$ cat src/rtl/nibble_sequencer_if.sv
`timescale 1ns/1ps
// Purpose : groups the program-ROM and datapath-control signals of one nibble processor.
// Latency : none; this is only a bundle of wires.
// Backpressure: none; the sequencer is free-running and every signal here is point-to-point.
// Ports   : master = sequencer side (drives rom_addr and the control outputs, reads rom_data/c/z);
//           slave  = ROM + datapath side (drives rom_data/c/z, reads everything else).
interface nibble_sequencer_if;
    logic [11:0] rom_addr;
    logic [7:0]  rom_data;
    logic        c;
    logic        z;
    logic [2:0]  sel;
    logic        accu_en;
    logic        bus1_en;
    logic        bus2_en;
    logic [3:0]  operand;
    logic        out_strobe;
    logic        c_flag;
    logic        z_flag;
    logic        halted;

    modport master (
        output rom_addr, sel, accu_en, bus1_en, bus2_en, operand,
               out_strobe, c_flag, z_flag, halted,
        input  rom_data, c, z
    );

    modport slave (
        input  rom_addr, sel, accu_en, bus1_en, bus2_en, operand,
               out_strobe, c_flag, z_flag, halted,
        output rom_data, c, z
    );
endinterface

$ cat src/rtl/nibble_sequencer.sv
`timescale 1ns/1ps
// Purpose : fetch/decode control unit for the 4-bit accumulator datapath, fed by an async-read ROM.
// Latency : 2 cycles per instruction (FETCH, EXEC), 3 for jumps (FETCH, EXEC, JADDR); accumulator
//           result visible the cycle after EXEC.  Backpressure: none, free-running until HALT.
// Ports   : clk, reset (async, active-high); bus (nibble_sequencer_if.master):
//           rom_addr/rom_data program ROM; c/z ALU flags in; sel, accu_en, bus1_en, bus2_en,
//           operand, out_strobe datapath controls; c_flag/z_flag registered flags; halted status.
// Option  : define NIBBLE_SEQ_COND_JUMP_EN to make opcodes 0x7-0xA two-byte conditional jumps
//           (JC, JNC, JZ, JNZ); without it they decode as one-byte NOPs.
module nibble_sequencer #(
    parameter logic [11:0] RESET_VECTOR = 12'h000
) (
    input  logic               clk,
    input  logic               reset,
    nibble_sequencer_if.master bus
);

    localparam logic [3:0] OP_NOP  = 4'h0;
    localparam logic [3:0] OP_LIT  = 4'h1;
    localparam logic [3:0] OP_ADD  = 4'h2;
    localparam logic [3:0] OP_SUB  = 4'h3;
    localparam logic [3:0] OP_NAND = 4'h4;
    localparam logic [3:0] OP_OUT  = 4'h5;
    localparam logic [3:0] OP_CMP  = 4'h6;
    localparam logic [3:0] OP_JC   = 4'h7;
    localparam logic [3:0] OP_JNC  = 4'h8;
    localparam logic [3:0] OP_JZ   = 4'h9;
    localparam logic [3:0] OP_JNZ  = 4'hA;
    localparam logic [3:0] OP_JMP  = 4'hB;
    localparam logic [3:0] OP_HALT = 4'hF;

    localparam logic [2:0] SEL_PASSA = 3'd0;
    localparam logic [2:0] SEL_SUB   = 3'd1;
    localparam logic [2:0] SEL_PASSB = 3'd2;
    localparam logic [2:0] SEL_ADD   = 3'd3;
    localparam logic [2:0] SEL_NAND  = 3'd4;

    typedef enum logic [1:0] {
        S_FETCH = 2'd0,
        S_EXEC  = 2'd1,
        S_JADDR = 2'd2,
        S_HALT  = 2'd3
    } state_t;

    state_t      state, state_nxt;
    logic [11:0] pc, pc_nxt;
    logic [7:0]  ir, ir_nxt;
    logic        c_q, z_q, c_nxt, z_nxt;

    logic [3:0]  opcode;
    logic        is_jump;
    logic        jump_taken;

    logic [2:0]  sel;
    logic        accu_en;
    logic        bus1_en;
    logic        bus2_en;
    logic [3:0]  operand;
    logic        out_strobe;
    logic        flag_upd;

    assign opcode = ir[7:4];

    // Jump classification.  Conditions look only at the registered flags, which cannot change
    // while a jump is in flight because jumps never request a flag update.
    always_comb begin
        is_jump    = 1'b0;
        jump_taken = 1'b0;
        case (opcode)
`ifdef NIBBLE_SEQ_COND_JUMP_EN
            OP_JC:  begin is_jump = 1'b1; jump_taken = c_q;  end
            OP_JNC: begin is_jump = 1'b1; jump_taken = !c_q; end
            OP_JZ:  begin is_jump = 1'b1; jump_taken = z_q;  end
            OP_JNZ: begin is_jump = 1'b1; jump_taken = !z_q; end
`else
            OP_JC, OP_JNC, OP_JZ, OP_JNZ: begin
                is_jump    = 1'b0;
                jump_taken = 1'b0;
            end
`endif
            OP_JMP: begin is_jump = 1'b1; jump_taken = 1'b1; end
            default: begin
                is_jump    = 1'b0;
                jump_taken = 1'b0;
            end
        endcase
    end

    always_ff @(posedge clk or posedge reset) begin
        if (reset) begin
            state <= S_FETCH;
            pc    <= RESET_VECTOR;
            ir    <= 8'h00;
            c_q   <= 1'b0;
            z_q   <= 1'b0;
        end else begin
            state <= state_nxt;
            pc    <= pc_nxt;
            ir    <= ir_nxt;
            c_q   <= c_nxt;
            z_q   <= z_nxt;
        end
    end

    // Next state and control outputs.  All datapath controls are combinational from state+ir
    // so an asynchronous reset removes them in the same cycle.
    always_comb begin
        state_nxt  = state;
        pc_nxt     = pc;
        ir_nxt     = ir;
        c_nxt      = c_q;
        z_nxt      = z_q;
        sel        = SEL_PASSA;
        accu_en    = 1'b0;
        bus1_en    = 1'b0;
        bus2_en    = 1'b0;
        operand    = 4'h0;
        out_strobe = 1'b0;
        flag_upd   = 1'b0;

        case (state)
            S_FETCH: begin
                ir_nxt    = bus.rom_data;
                state_nxt = S_EXEC;
                // A HALT byte does not advance pc, so rom_addr stays parked on the HALT
                // instruction for as long as the core is halted.
                if (bus.rom_data[7:4] != OP_HALT) begin
                    pc_nxt = pc + 12'd1;
                end
            end

            S_EXEC: begin
                operand   = ir[3:0];
                state_nxt = S_FETCH;
                case (opcode)
                    OP_LIT: begin
                        sel     = SEL_PASSB;
                        bus1_en = 1'b1;
                        accu_en = 1'b1;
                    end
                    OP_ADD: begin
                        sel      = SEL_ADD;
                        bus1_en  = 1'b1;
                        accu_en  = 1'b1;
                        flag_upd = 1'b1;
                    end
                    OP_SUB: begin
                        sel      = SEL_SUB;
                        bus1_en  = 1'b1;
                        accu_en  = 1'b1;
                        flag_upd = 1'b1;
                    end
                    OP_NAND: begin
                        sel      = SEL_NAND;
                        bus1_en  = 1'b1;
                        accu_en  = 1'b1;
                        flag_upd = 1'b1;
                    end
                    OP_OUT: begin
                        sel        = SEL_PASSA;
                        bus2_en    = 1'b1;
                        out_strobe = 1'b1;
                    end
                    OP_CMP: begin
                        // Subtract for flags only; the accumulator keeps its value.
                        sel      = SEL_SUB;
                        bus1_en  = 1'b1;
                        flag_upd = 1'b1;
                    end
                    OP_HALT: begin
                        state_nxt = S_HALT;
                    end
                    default: begin
                        // NOP, reserved opcodes and the first cycle of a jump: no enables.
                        if (is_jump) begin
                            state_nxt = S_JADDR;
                        end
                    end
                endcase
                if (flag_upd) begin
                    c_nxt = bus.c;
                    z_nxt = bus.z;
                end
            end

            S_JADDR: begin
                // rom_data is the low address byte sitting at pc; the high nibble came with ir.
                state_nxt = S_FETCH;
                if (jump_taken) begin
                    pc_nxt = {ir[3:0], bus.rom_data};
                end else begin
                    pc_nxt = pc + 12'd1;
                end
            end

            S_HALT: begin
                state_nxt = S_HALT;
            end

            default: begin
                state_nxt = S_FETCH;
            end
        endcase
    end

    assign bus.rom_addr   = pc;
    assign bus.sel        = sel;
    assign bus.accu_en    = accu_en;
    assign bus.bus1_en    = bus1_en;
    assign bus.bus2_en    = bus2_en;
    assign bus.operand    = operand;
    assign bus.out_strobe = out_strobe;
    assign bus.c_flag     = c_q;
    assign bus.z_flag     = z_q;
    assign bus.halted     = (state == S_HALT);

endmodule

$ cat src/flat_wrapper.sv
// flat-port wrapper written by rule: the top's interface ports become plain ports
module nibble_sequencer_flat 
#(
    parameter logic [11:0] RESET_VECTOR = 12'h000
)
  (clk, reset, bus_rom_addr, bus_sel, bus_accu_en, bus_bus1_en, bus_bus2_en, bus_operand, bus_out_strobe, bus_c_flag, bus_z_flag, bus_halted, bus_rom_data, bus_c, bus_z);
  nibble_sequencer_if bus_i ();
  input  logic clk;
  input  logic reset;
  output wire logic [$bits(bus_i.rom_addr)-1:0] bus_rom_addr;
  output wire logic [$bits(bus_i.sel)-1:0] bus_sel;
  output wire logic [$bits(bus_i.accu_en)-1:0] bus_accu_en;
  output wire logic [$bits(bus_i.bus1_en)-1:0] bus_bus1_en;
  output wire logic [$bits(bus_i.bus2_en)-1:0] bus_bus2_en;
  output wire logic [$bits(bus_i.operand)-1:0] bus_operand;
  output wire logic [$bits(bus_i.out_strobe)-1:0] bus_out_strobe;
  output wire logic [$bits(bus_i.c_flag)-1:0] bus_c_flag;
  output wire logic [$bits(bus_i.z_flag)-1:0] bus_z_flag;
  output wire logic [$bits(bus_i.halted)-1:0] bus_halted;
  input wire logic [$bits(bus_i.rom_data)-1:0] bus_rom_data;
  input wire logic [$bits(bus_i.c)-1:0] bus_c;
  input wire logic [$bits(bus_i.z)-1:0] bus_z;
  assign bus_rom_addr = bus_i.rom_addr;
  assign bus_sel = bus_i.sel;
  assign bus_accu_en = bus_i.accu_en;
  assign bus_bus1_en = bus_i.bus1_en;
  assign bus_bus2_en = bus_i.bus2_en;
  assign bus_operand = bus_i.operand;
  assign bus_out_strobe = bus_i.out_strobe;
  assign bus_c_flag = bus_i.c_flag;
  assign bus_z_flag = bus_i.z_flag;
  assign bus_halted = bus_i.halted;
  assign bus_i.rom_data = bus_rom_data;
  assign bus_i.c = bus_c;
  assign bus_i.z = bus_z;
  nibble_sequencer #(.RESET_VECTOR(RESET_VECTOR)) u_core (.clk(clk), .reset(reset), .bus(bus_i));
endmodule
$ cat config.mk
export PLATFORM = asap7
export DESIGN_NAME = nibble_sequencer_flat
export DESIGN_NICKNAME = d
export VERILOG_FILES = /design/src/rtl/nibble_sequencer_if.sv /design/src/rtl/nibble_sequencer.sv /design/src/flat_wrapper.sv
export SDC_FILE = /design/constraint.sdc
export NUM_CORES = 1
export LEC_CHECK = 0
export BUFFER_PORTS_ARGS = -buffer_cell BUFx2_ASAP7_75t_R
export CORE_MARGIN = 1
export CORE_UTILIZATION = 50
export CORNER = TC
export DETAILED_ROUTE_END_ITERATION = 16
export GPL_ROUTABILITY_DRIVEN = 0
export HOLD_SLACK_MARGIN = 8.0
export PLACE_DENSITY_LB_ADDON = 0.2
export SYNTH_ARGS = -nofsm -noshare
export SYNTH_HDL_FRONTEND = slang
export SYNTH_SLANG_ARGS = --single-unit
$ cat constraint.sdc
# times in ps, capacitances in fF
create_clock -name clk -period 750 [get_ports clk]
set_input_delay 150 -clock clk [delete_from_list [all_inputs] [get_ports clk]]
set_output_delay 150 -clock clk [all_outputs]
set_load 5 [all_outputs]
-- Word-level counts from Yosys, hierarchy flattened
Cells that the tools add are included.
- output and inout port bits: 26
- flip-flop bits (word level): 24
- input port bits: 12
- word-level logic and storage cells: 46
- reduce and logical (&&, ||, !) cells: 9
- add/subtract/negate cells: 1
- equality and inequality tests: 13
- muxes and demuxes: 18
- operators by type and width (cell ; number):
    $mux W12 ; 2
    $pmux W12 S2 ; 1
    $add A12 B1 Y12 const B ; 1
    $eq A4 B3 Y1 const B ; 3
    $pmux W3 S4 ; 1
    $mux W1 ; 9
    $eq A4 B2 Y1 const B ; 2
    $eq A4 B4 Y1 const B ; 2
    $pmux W2 S4 ; 1
    $reduce_or A4 Y1 ; 2
    $reduce_or A6 Y1 ; 1
    $reduce_or A5 Y1 ; 1
    $eq A2 B2 Y1 const B ; 2
    $eq A4 B1 Y1 const B ; 1
    $mux W4 ; 1
    $ne A4 B4 Y1 const B ; 1
    $pmux W2 S2 ; 1
    $reduce_and A2 Y1 ; 2
    $mux W3 ; 1
    $eq A2 B1 Y1 const B ; 1
    $logic_not A2 Y1 ; 1
    $mux W2 ; 1
    $ne A2 B1 Y1 const B ; 1
    $reduce_bool A2 Y1 ; 1
    $reduce_or A2 Y1 ; 1

-- Logic depth before layout (Yosys ltp)
Gate-level depths: netlist of the first run.
- depth in word-level cells: 5
- mapped depth: 7
- gate-level depth less buffers: 4

-- Least setup slack after synthesis of the first run
OpenSTA, ideal clock, no wires.
- path kind: reg-to-output
- from: reg u_core.state[0]
- to: out bus_out_strobe
- data arrival time: 224.6 ps
- data required time: 600.0 ps
- setup slack: 375.4 ps
- stages on the path, launching flop included: 5
- buffers on the path: 1
- path through: DFFASRHQNx1 -> INVx1 -> AND3x1 -> AND4x1 -> BUFx2
- longest elaborated chain between the ends: 2
- ends and longest elaborated chain (what ; RTL line ; RTL):
    from (decl) ; nibble_sequencer.sv:45 ; state_t state, state_nxt;
    from (signal assigned) ; nibble_sequencer.sv:97 ; state <= state_nxt;
    $eq A2 B1 Y1 ; n/a ;
    $mux W1 ; n/a ;
    to (decl) ; flat_wrapper.sv:16 ; output wire logic [$bits(bus_i.out_strobe)-1:0] bus_out_strobe;
Every way passes these cells.

-- Worst setup path after layout of the first run
- from: reg u_core.state[0]
- to: out bus_bus1_en
- longest elaborated chain between the ends: 2
- ends and longest elaborated chain (what ; RTL line ; RTL):
    $eq A2 B1 Y1 ; nibble_sequencer.sv:121 ; case (state)
    $mux W1 ; nibble_sequencer.sv:121 ;
    to (decl) ; flat_wrapper.sv:13 ; output wire logic [$bits(bus_i.bus1_en)-1:0] bus_bus1_en;
Every way passes these cells.

==> summary.txt, run 1 <==
Run status
  – Status: complete, no violations

Final layout
  – Area growth syn-to-layout: 18.4%
  – Layout net count: 241
  – Share of cells above drive strength 1: 33.8%
  – Final Core Density: 60.7%
  – Fin cells: 278
  – Diode count: 0

Global routing
  – M2 GRT Util: 17.2%
  – M4 usage: 2.43%
  – Global-route wire length before repair: 744 um
  – Total GRT Usage: 7.54%
  – GR Layer Usage M3: 14.6%
  – Largest net degree at the start of global routing: 25
  – GRT overflow: 0
  – Top Usage Layer GRT: M2
  – Vias in the first global route: 1,636

Placed design
  – Dpl ws: 330 ps
  – Hpwl dp: 356 um
  – IO buf count: 37
  – Cell count after placement: 274

Timing
  – Fmax: 2060 MHz
  – Final Hold Vio Count: 0
  – Worst setup margin: 266 ps
  – Clock Skew: 4.25 ps
  – Final setup viols: 0
  – Setup TNS Final: 0 ps
  – Fin crit share: 64.6%
  – Final Max Tran Viols: 0
  – Min cycle time layout: 484 ps
  – RSZ-0062 raised after global routing: false
  – Measured slew at the worst slew-check pin: 202 ps
  – Worst slew margin: 36.9%

Synth
  – Synthesized area per cell: 0.136 sq um
  – Synth Warn #: 1
  – Seq/Total Area, Yosys: 38.4%
  – Cell Area, Synth: 23.7 sq um
  – Synthesized flop and latch total: 24
  – Distinct cells, synth: 31
  – Post-Syn Instances: 175

Hold path
  – Worst hold path class: reg2reg
  – Hold Path Stages: 1

Floorplanning
  – Initial Util: 51.2%
  – Die area: 79.0 sq um
  – Die Ht: 8.89 um
  – # IOs: 38
  – Die width: 8.89 um
  – CORE AREA: 46.3 sq um
  – Standard-cell rows: 25

Route
  – Post-route ant nets: 0
  – Vias per inst: 6.58
  – Wire per inst: 1.69 um
  – Vias: 1,829
  – Starting DRT DRC Count: 60
  – DRC violation count after routing: 0
  – Routed WL: 471 um
  – Pre-Repair DR Iteration Count: 3

Worst setup path
  – Max FO, Critical Path: 12
  – Required time worst endpoint: 600 ps
  – Setup crit end kind: output port
  – R2R cell count: 4
  – Worst Path Arrival: 334 ps
  – Setup CP Type: reg2out
  – CP Launch Type: flop

Clocking
  – Clock Path Buffers: 2
  – Clock Latency Late Sink: 50 ps
  – Setup bufs post-CTS: 0
  – Resized cells post-CTS: 0
  – CTS root buffer: BUFx2
  – Htree depth: 1
  – Clock sink count: 24
  – CTS Buf Count: 3
  – Hold Buf Count CTS: 0
  – Clock transition at path regs: 42 ps
  – CTS tree: done

Power
  – Cell area power density: 9200 nW/um^2
  – Peak supply drop: 1.99 mV
  – Leak: 19.3 nW

Job
  – Maxcap violations: 0
cell families (layout without fill, tap and decap cells):
kind of cell,count (synthesis),in the layout,synth area share (%)
flops,24,24,38.4
other cells,1,24,0.184
simple gates,69,69,28.2
xor+xnor,2,2,1.35
buf+inv,32,62,8.85
compound gates,47,47,23.0
critical path, stage by stage (launching register included):
cell and delay (ps):
DFFASRHQNx1 99, INVx1 53, NAND2x1 40, OR3x1 45, AOI21x1 15, BUFx2 31
through the flow:
stage | total power [mW] | area (sq um) | hold WS [ps]
floorplan | 0.217 | 24.7 | 57.3
global placement | 0.239 | 27.7 | 59.3
detailed placement | 0.240 | 27.7 | 60.3
CTS | 0.259 | 28.1 | 58.4
global route | 0.267 | 28.1 | 60.9
finish | 0.259 | 28.1 | 58.5
sequential cells by signal (all words and copies together) (netlist names):
| signal | count |
|---|---|
| u_core.bus.c_flag | 1 |
| u_core.bus.rom_addr | 12 |
| u_core.bus.z_flag | 1 |
| u_core.ir | 8 |
| u_core.state | 2 |
layout by cell type, fill, tap and decap left out, drive strengths merged, types with 3 or more instances in the layout:
cell,synthesis,routed
AND2,6,6
AND3,3,3
AND5,9,9
AO21,15,15
AO22,8,8
BUF,11,41
DFFASRHQN,24,24
INV,21,21
NAND2,12,12
NOR2,13,13
NOR3,3,3
OA21,13,13
OR2,5,5
OR3,9,9
OR4,4,4
OR5,3,3
TIEHI,1,24
power by group:
part           leakage (nW)  total, mW  switching (mW)  internal (mW)
Sequential             4.32     0.0909          0.0281         0.0628
Combinational          14.5      0.147          0.0860         0.0613
Clock                 0.443     0.0204          0.0118        0.00863
synthesized netlist by cell type:
cell,instances,area (sq um)
AOI22x1,2,0.292
OA21x2,13,1.33
OAI22x1,1,0.146
OR4x1,4,0.408
OA211x2,2,0.233
BUFx6f,2,0.292
BUFx2,7,0.510
OR3x1,9,0.787
NOR2x1,13,1.14
AO31x2,2,0.467
AO21x1,15,1.31
AO22x2,5,0.729
TIEHIx1,1,0.0437
NOR3x1,3,0.481
AND2x2,6,0.525
OAI21x1,2,0.233
XOR2x2,1,0.160
AND3x1,3,0.262
OR2x2,5,0.437
BUFx4f,1,0.117
INVx1,21,0.919
OA31x2,1,0.219
XNOR2x2,1,0.160
AOI21x1,1,0.117
OR5x1,3,0.350
BUFx12f,1,0.262
AND5x1,9,1.05
DFFASRHQNx1,24,9.10
NAND2x1,12,1.05
AO22x1,3,0.394
AND4x1,2,0.204
layer usage:
metal	up-vias	share of wire (%)	wire length, um
M1	699	-	-
M4	25	10	47
M7	-	0	0
M2	999	38	177
M5	0	3.4	16
M6	0	0	0
M3	106	48	228
final cells by class:
type / instances / area, sq um
fill: 268 / 18.2
multi-input combinational: 118 / 12.5
sequential: 24 / 9.10
timing repair buffer: 37 / 2.70
tap: 50 / 1.46
tie: 24 / 1.05
inverter: 21 / 0.919
clock buffer: 4 / 0.394
final timing paths:
| check | start | end | slack, ps |
|---|---|---|---|
| worst min-delay path | u_core.bus.rom_addr[9] | u_core.bus.rom_addr[9] | 58 |
| min in group asynchronous | reset | u_core.bus.z_flag | 144 |
| max in group asynchronous | reset | u_core.bus.rom_addr[6] | 571 |
| worst min register to register | u_core.bus.rom_addr[9] | u_core.bus.rom_addr[9] | 58 |
| worst max register to register | u_core.ir[6] | u_core.bus.rom_addr[11] | 406 |
| worst max-delay path | u_core.state[0] | bus_bus1_en | 266 |
(Power assumes the default switching activity.)
==> run 2: changes to the inputs <==
Clock period 750 ps to 420 ps, I/O delays scaled along.
==> run 2 against run 1 <==
Net effect:
- utilization is the same
- hold slack lost 9.1 ps
- clock skew shrank 0.23 ps
- register-to-register slack lost 310 ps
- critical path depth is the same
- routed wire length shrank 1.1%
- design area is the same
- total power grew 77%
- largest cell class unchanged
==> summary.txt, run 2 (synthesis results as in run 1) <==
Run status
  – Status: complete, no violations

Job
  – Maxcap violations: 0

Floorplanning
  – CORE AREA: 46.3 sq um
  – Die area: 79.0 sq um
  – Standard-cell rows: 25
  – Die width: 8.89 um
  – # IOs: 38
  – Die Ht: 8.89 um
  – Initial Util: 51.2%

Timing
  – Final Max Tran Viols: 0
  – RSZ-0062 raised after global routing: false
  – Min cycle time layout: 369 ps
  – Setup TNS Final: 0 ps
  – Fmax: 2710 MHz
  – Worst slew margin: 35.0%
  – Final Hold Vio Count: 0
  – Measured slew at the worst slew-check pin: 208 ps
  – Final setup viols: 0
  – Clock Skew: 4.01 ps
  – Worst setup margin: 50.6 ps
  – Hold WS: 49.4 ps
  – Fin crit share: 88.0%

Clocking
  – Htree depth: 1
  – Clock Latency Late Sink: 49 ps
  – Clock transition at path regs: 40 ps
  – Hold Buf Count CTS: 0
  – CTS Buf Count: 3
  – Resized cells post-CTS: 0
  – CTS tree: done
  – Setup bufs post-CTS: 0
  – CTS root buffer: BUFx2
  – Clock sink count: 24
  – Clock Path Buffers: 2

Placed design
  – Dpl cell area: 27.9 sq um
  – Dpl ws: 102 ps
  – IO buf count: 37
  – Hpwl dp: 348 um

Route
  – Starting DRT DRC Count: 46
  – M3 WL: 216 um
  – M4 WL: 43 um
  – Vias: 1,823
  – Post-route ant nets: 0
  – Routed WL: 466 um
  – Wire per inst: 1.67 um
  – DRC violation count after routing: 0
  – Vias per inst: 6.53
  – M2 wire length: 189 um
  – Pre-Repair DR Iteration Count: 2

Worst setup path
  – Setup CP Type: reg2out
  – CP Buf/Inv Count: 2
  – Worst Setup SP: u_core.state[0]
  – Worst Path Arrival: 285 ps
  – FF-to-FF Start: u_core.ir[5]
  – Required time worst endpoint: 336 ps
  – Critical Path Slowest Stage Cell: DFFASRHQNx1
  – CP Launch Type: flop
  – Delay-heaviest family, CP: simple AND/OR/NAND/NOR gates
  – Setup crit end kind: output port
  – Worst path max stage delay: 69 ps
  – Crit path cell chain: INVx1, NAND2x1, OR3x1, AOI21x1, BUFx2
  – Max FO, Critical Path: 9

Final layout
  – Post-route cell area: 28.1 sq um
  – Max reg flops: 12
  – Commonest non-fill, non-tap cell in the layout: BUFx2
  – Layout net count: 243
  – Most frequent cells in the layout: BUFx2, DFFASRHQNx1, TIEHIx1
  – Final Core Density: 60.7%
  – Area growth syn-to-layout: 18.4%
  – Filler cell count: 282
  – Share of cells above drive strength 1: 34.1%
  – Diode count: 0

Global routing
  – M2 GRT Util: 18.4%
  – Total GRT Usage: 7.60%
  – Global-route wire length before repair: 770 um
  – Largest net degree at the start of global routing: 25
  – GR Layer Usage M3: 14.1%
  – GRT overflow: 0
  – M4 usage: 2.27%
  – Vias in the first global route: 1,653
  – Top Usage Layer GRT: M2

Hold path
  – Worst hold path class: in2reg
  – Hold Path Origin: bus_c

Power
  – Cell area power density: 16,300 nW/um^2
  – Peak supply drop: 2.58 mV
  – Leak: 19.2 nW
==> run 2: changes by cell type in the layout (fill, tap and decap cells not counted) <==
cell   delta
BUFx3     +2
BUFx8     -1
==> run 2: worst paths after layout <==
check	slack, ps	to	cells past startpoint
min reg2reg	58	u_core.bus.rom_addr[9]	1
max reg2reg	98	u_core.bus.rom_addr[11]	4
max in group asynchronous	303	u_core.bus.rom_addr[3]	2
min in group asynchronous	81	u_core.bus.z_flag	2
min	49	u_core.bus.c_flag	2
max	51	bus_bus1_en	5
==> run 2: power by group <==
part,switching [mW],internal [mW],total [mW]
clock,0.0199,0.00751,0.0275
combinational,0.163,0.113,0.276
sequential,0.0413,0.112,0.153
==> run 2: metal layers <==
| layer | vias up | share of wire, % |
|---|---|---|
| M7 | - | 0 |
| M6 | 0 | 0 |
| M5 | 0 | 3.6 |
| M4 | 24 | 9.2 |
| M3 | 106 | 46 |
| M2 | 991 | 41 |
| M1 | 702 | - |
==> run 2: final cells by class <==
| type | count | area, sq um | share of cell area, % |
|---|---|---|---|
| Multi-Input combinational cell | 118 | 12.5 | 44.4 |
| Sequential cell | 24 | 9.10 | 32.4 |
| Timing Repair Buffer | 39 | 2.87 | 10.2 |
| Tap cell | 50 | 1.46 | 5.19 |
| Tie cell | 24 | 1.05 | 3.74 |
| Inverter | 21 | 0.919 | 3.27 |
| Clock buffer | 3 | 0.219 | 0.778 |
==> run 2: stage by stage <==
step	std cells	power, mW
floorplan	198	0.388
global placement	276	0.431
detailed placement	276	0.432
CTS	279	0.458
global route	279	0.474
finish	279	0.457
==> run 3: changes to the inputs <==
Settings changed: CORE_ASPECT_RATIO set to 0.75.
==> run 3 against run 2 <==
Net effect:
- critical path depth stayed put
- combinational power about the same
- setup slack got worse by 3.7 ps
- hold slack worse by 1.8 ps
- clock skew increased by 0.29 ps
- utilization grew 2.0 points
- non-clock buffer count is the same
- via count increased by 4.7%
- clock power rose by 31%
- total power up 2.3%
- largest cell class unchanged
==> summary.txt, run 3 (synthesis results as in run 1) <==
Timing
  – Fin crit share: 88.8%
  – Clock Skew: 4.31 ps
  – Worst setup margin: 46.9 ps
  – Worst slew margin: 33.0%
  – Final Max Tran Viols: 0
  – Measured slew at the worst slew-check pin: 215 ps
  – Fmax: 2680 MHz
  – Final Hold Vio Count: 0
  – Final setup viols: 0
  – Min cycle time layout: 373 ps
  – RSZ-0062 raised after global routing: false
  – Setup TNS Final: 0 ps

Worst setup path
  – Worst Path Arrival: 289 ps
  – R2R cell count: 4
  – Worst Setup SP: u_core.state[0]
  – Crit path cell chain: INVx1, NAND2x1, OR3x1, AOI21x1, BUFx2
  – Crit. path cell count: 5
  – CP Launch Type: flop
  – CP Buf/Inv Count: 2
  – Setup CP Type: reg2out
  – Max FO, Critical Path: 9
  – Worst path max stage delay: 70 ps
  – Required time worst endpoint: 336 ps
  – FF-to-FF Start: u_core.ir[5]
  – Setup crit end kind: output port
  – Delay-heaviest family, CP: simple AND/OR/NAND/NOR gates
  – Critical Path Slowest Stage Cell: DFFASRHQNx1

Clocking
  – Hold Buf Count CTS: 0
  – CTS tree: done
  – Clock sink count: 24
  – CTS Buf Count: 3
  – Htree depth: 1
  – Clock Latency Late Sink: 50 ps
  – Setup bufs post-CTS: 0
  – CTS root buffer: BUFx2
  – Clock Path Buffers: 2
  – Resized cells post-CTS: 0
  – Clock transition at path regs: 42 ps

Route
  – M2 wire length: 202 um
  – M3 WL: 205 um
  – Starting DRT DRC Count: 80
  – Wire per inst: 1.77 um
  – Vias per inst: 7.01
  – DRC violation count after routing: 0
  – M4 WL: 53 um
  – Vias: 1,908
  – Routed WL: 481 um
  – Pre-Repair DR Iteration Count: 4
  – Post-route ant nets: 0

Run status
  – Status: complete, no violations

Global routing
  – Largest net degree at the start of global routing: 25
  – GRT overflow: 0
  – Global-route wire length before repair: 764 um
  – Total GRT Usage: 7.59%
  – Vias in the first global route: 1,611

Placed design
  – Dpl ws: 104 ps
  – IO buf count: 37
  – Dpl cell area: 27.6 sq um
  – Hpwl dp: 364 um

Power
  – Cell area power density: 16,700 nW/um^2
  – Leak: 19.5 nW
  – Peak supply drop: 4.27 mV

Floorplanning
  – CORE AREA: 44.7 sq um
  – Initial Util: 53.1%
  – Die area: 79.3 sq um
  – Standard-cell rows: 21
  – # IOs: 38
  – Die width: 9.95 um
  – Die Ht: 7.97 um

Final layout
  – Post-route cell area: 28.0 sq um
  – Diode count: 0
  – Filler cell count: 243
  – Commonest non-fill, non-tap cell in the layout: BUFx2
  – Area of the multi-input gates: 12.5 sq um
  – Area growth syn-to-layout: 18.2%
  – FF+latch area: 9.10 sq um
  – Most frequent cells in the layout: BUFx2, DFFASRHQNx1, TIEHIx1
  – Layout net count: 243
  – Share of cells above drive strength 1: 34.3%
  – Max reg flops: 12

Hold path
  – Worst hold path class: in2reg
  – Hold Path Origin: bus_c
  – Hold Path Stages: 2

Job
  – Maxcap violations: 0
==> run 3: changes by cell type in the layout (fill, tap and decap cells not counted), sizes merged <==
cell,before,now
BUF,42,43
==> run 3: worst reg2reg max path, stage delays in order, from the launching register on <==
cell and delay, ps:
DFFASRHQNx1 96, OR3x1 46, OR4x1 85, OA211x2 70
NOR3x1 12
==> run 3: path summary, 6_finish.rpt <==
path                                           end  slack [ps]
setup / recovery                       bus_bus1_en          47
hold reg to reg             u_core.bus.rom_addr[9]          59
hold / removal                   u_core.bus.c_flag          48
max in group asynchronous   u_core.bus.rom_addr[5]         301
setup reg to reg           u_core.bus.rom_addr[11]          95
min in group asynchronous        u_core.bus.z_flag          80
==> run 3: per-stage QoR <==
| step | instances | power, mW | hold WS (ps) | util [%] |
|---|---|---|---|---|
| after detailed placement | 268 | 0.433 | 61.8 | 61.8 |
| after floorplan | 198 | 0.388 | 57.3 | - |
| after CTS | 272 | 0.468 | 47.2 | 62.7 |
| after global placement | 268 | 0.432 | 61.1 | 61.8 |
| final | 272 | 0.467 | 47.6 | 62.7 |
| after global routing | 272 | 0.483 | 45.1 | 62.7 |
==> run 3: routing by layer <==
metal / share of wire, % / vias up / GRT usage [%]
M7: 0 / - / 0
M6: 0 / 0 / 0
M5: 3.7 / 0 / 2.24
M4: 11 / 24 / 2.82
M3: 43 / 145 / 12.8
M2: 42 / 1036 / 19.5
M1: - / 703 / -
==> run 3: power by group <==
| part | switching [mW] | internal, mW | leakage (nW) |
|---|---|---|---|
| clock network | 0.0207 | 0.0154 | 0.443 |
| registers | 0.0421 | 0.112 | 4.32 |
| logic | 0.164 | 0.113 | 14.7 |
| total | 0.227 | 0.240 | 19.5 |
==> run 3: final cells by class <==
type                    count  area share [%]
clock buffers               4            1.40
inverters                  21            3.28
multi-input cells         118            44.5
flip-flops and latches     24            32.4
well taps                  42            4.37
tie cells                  24            3.74
repair buffers             39            10.2
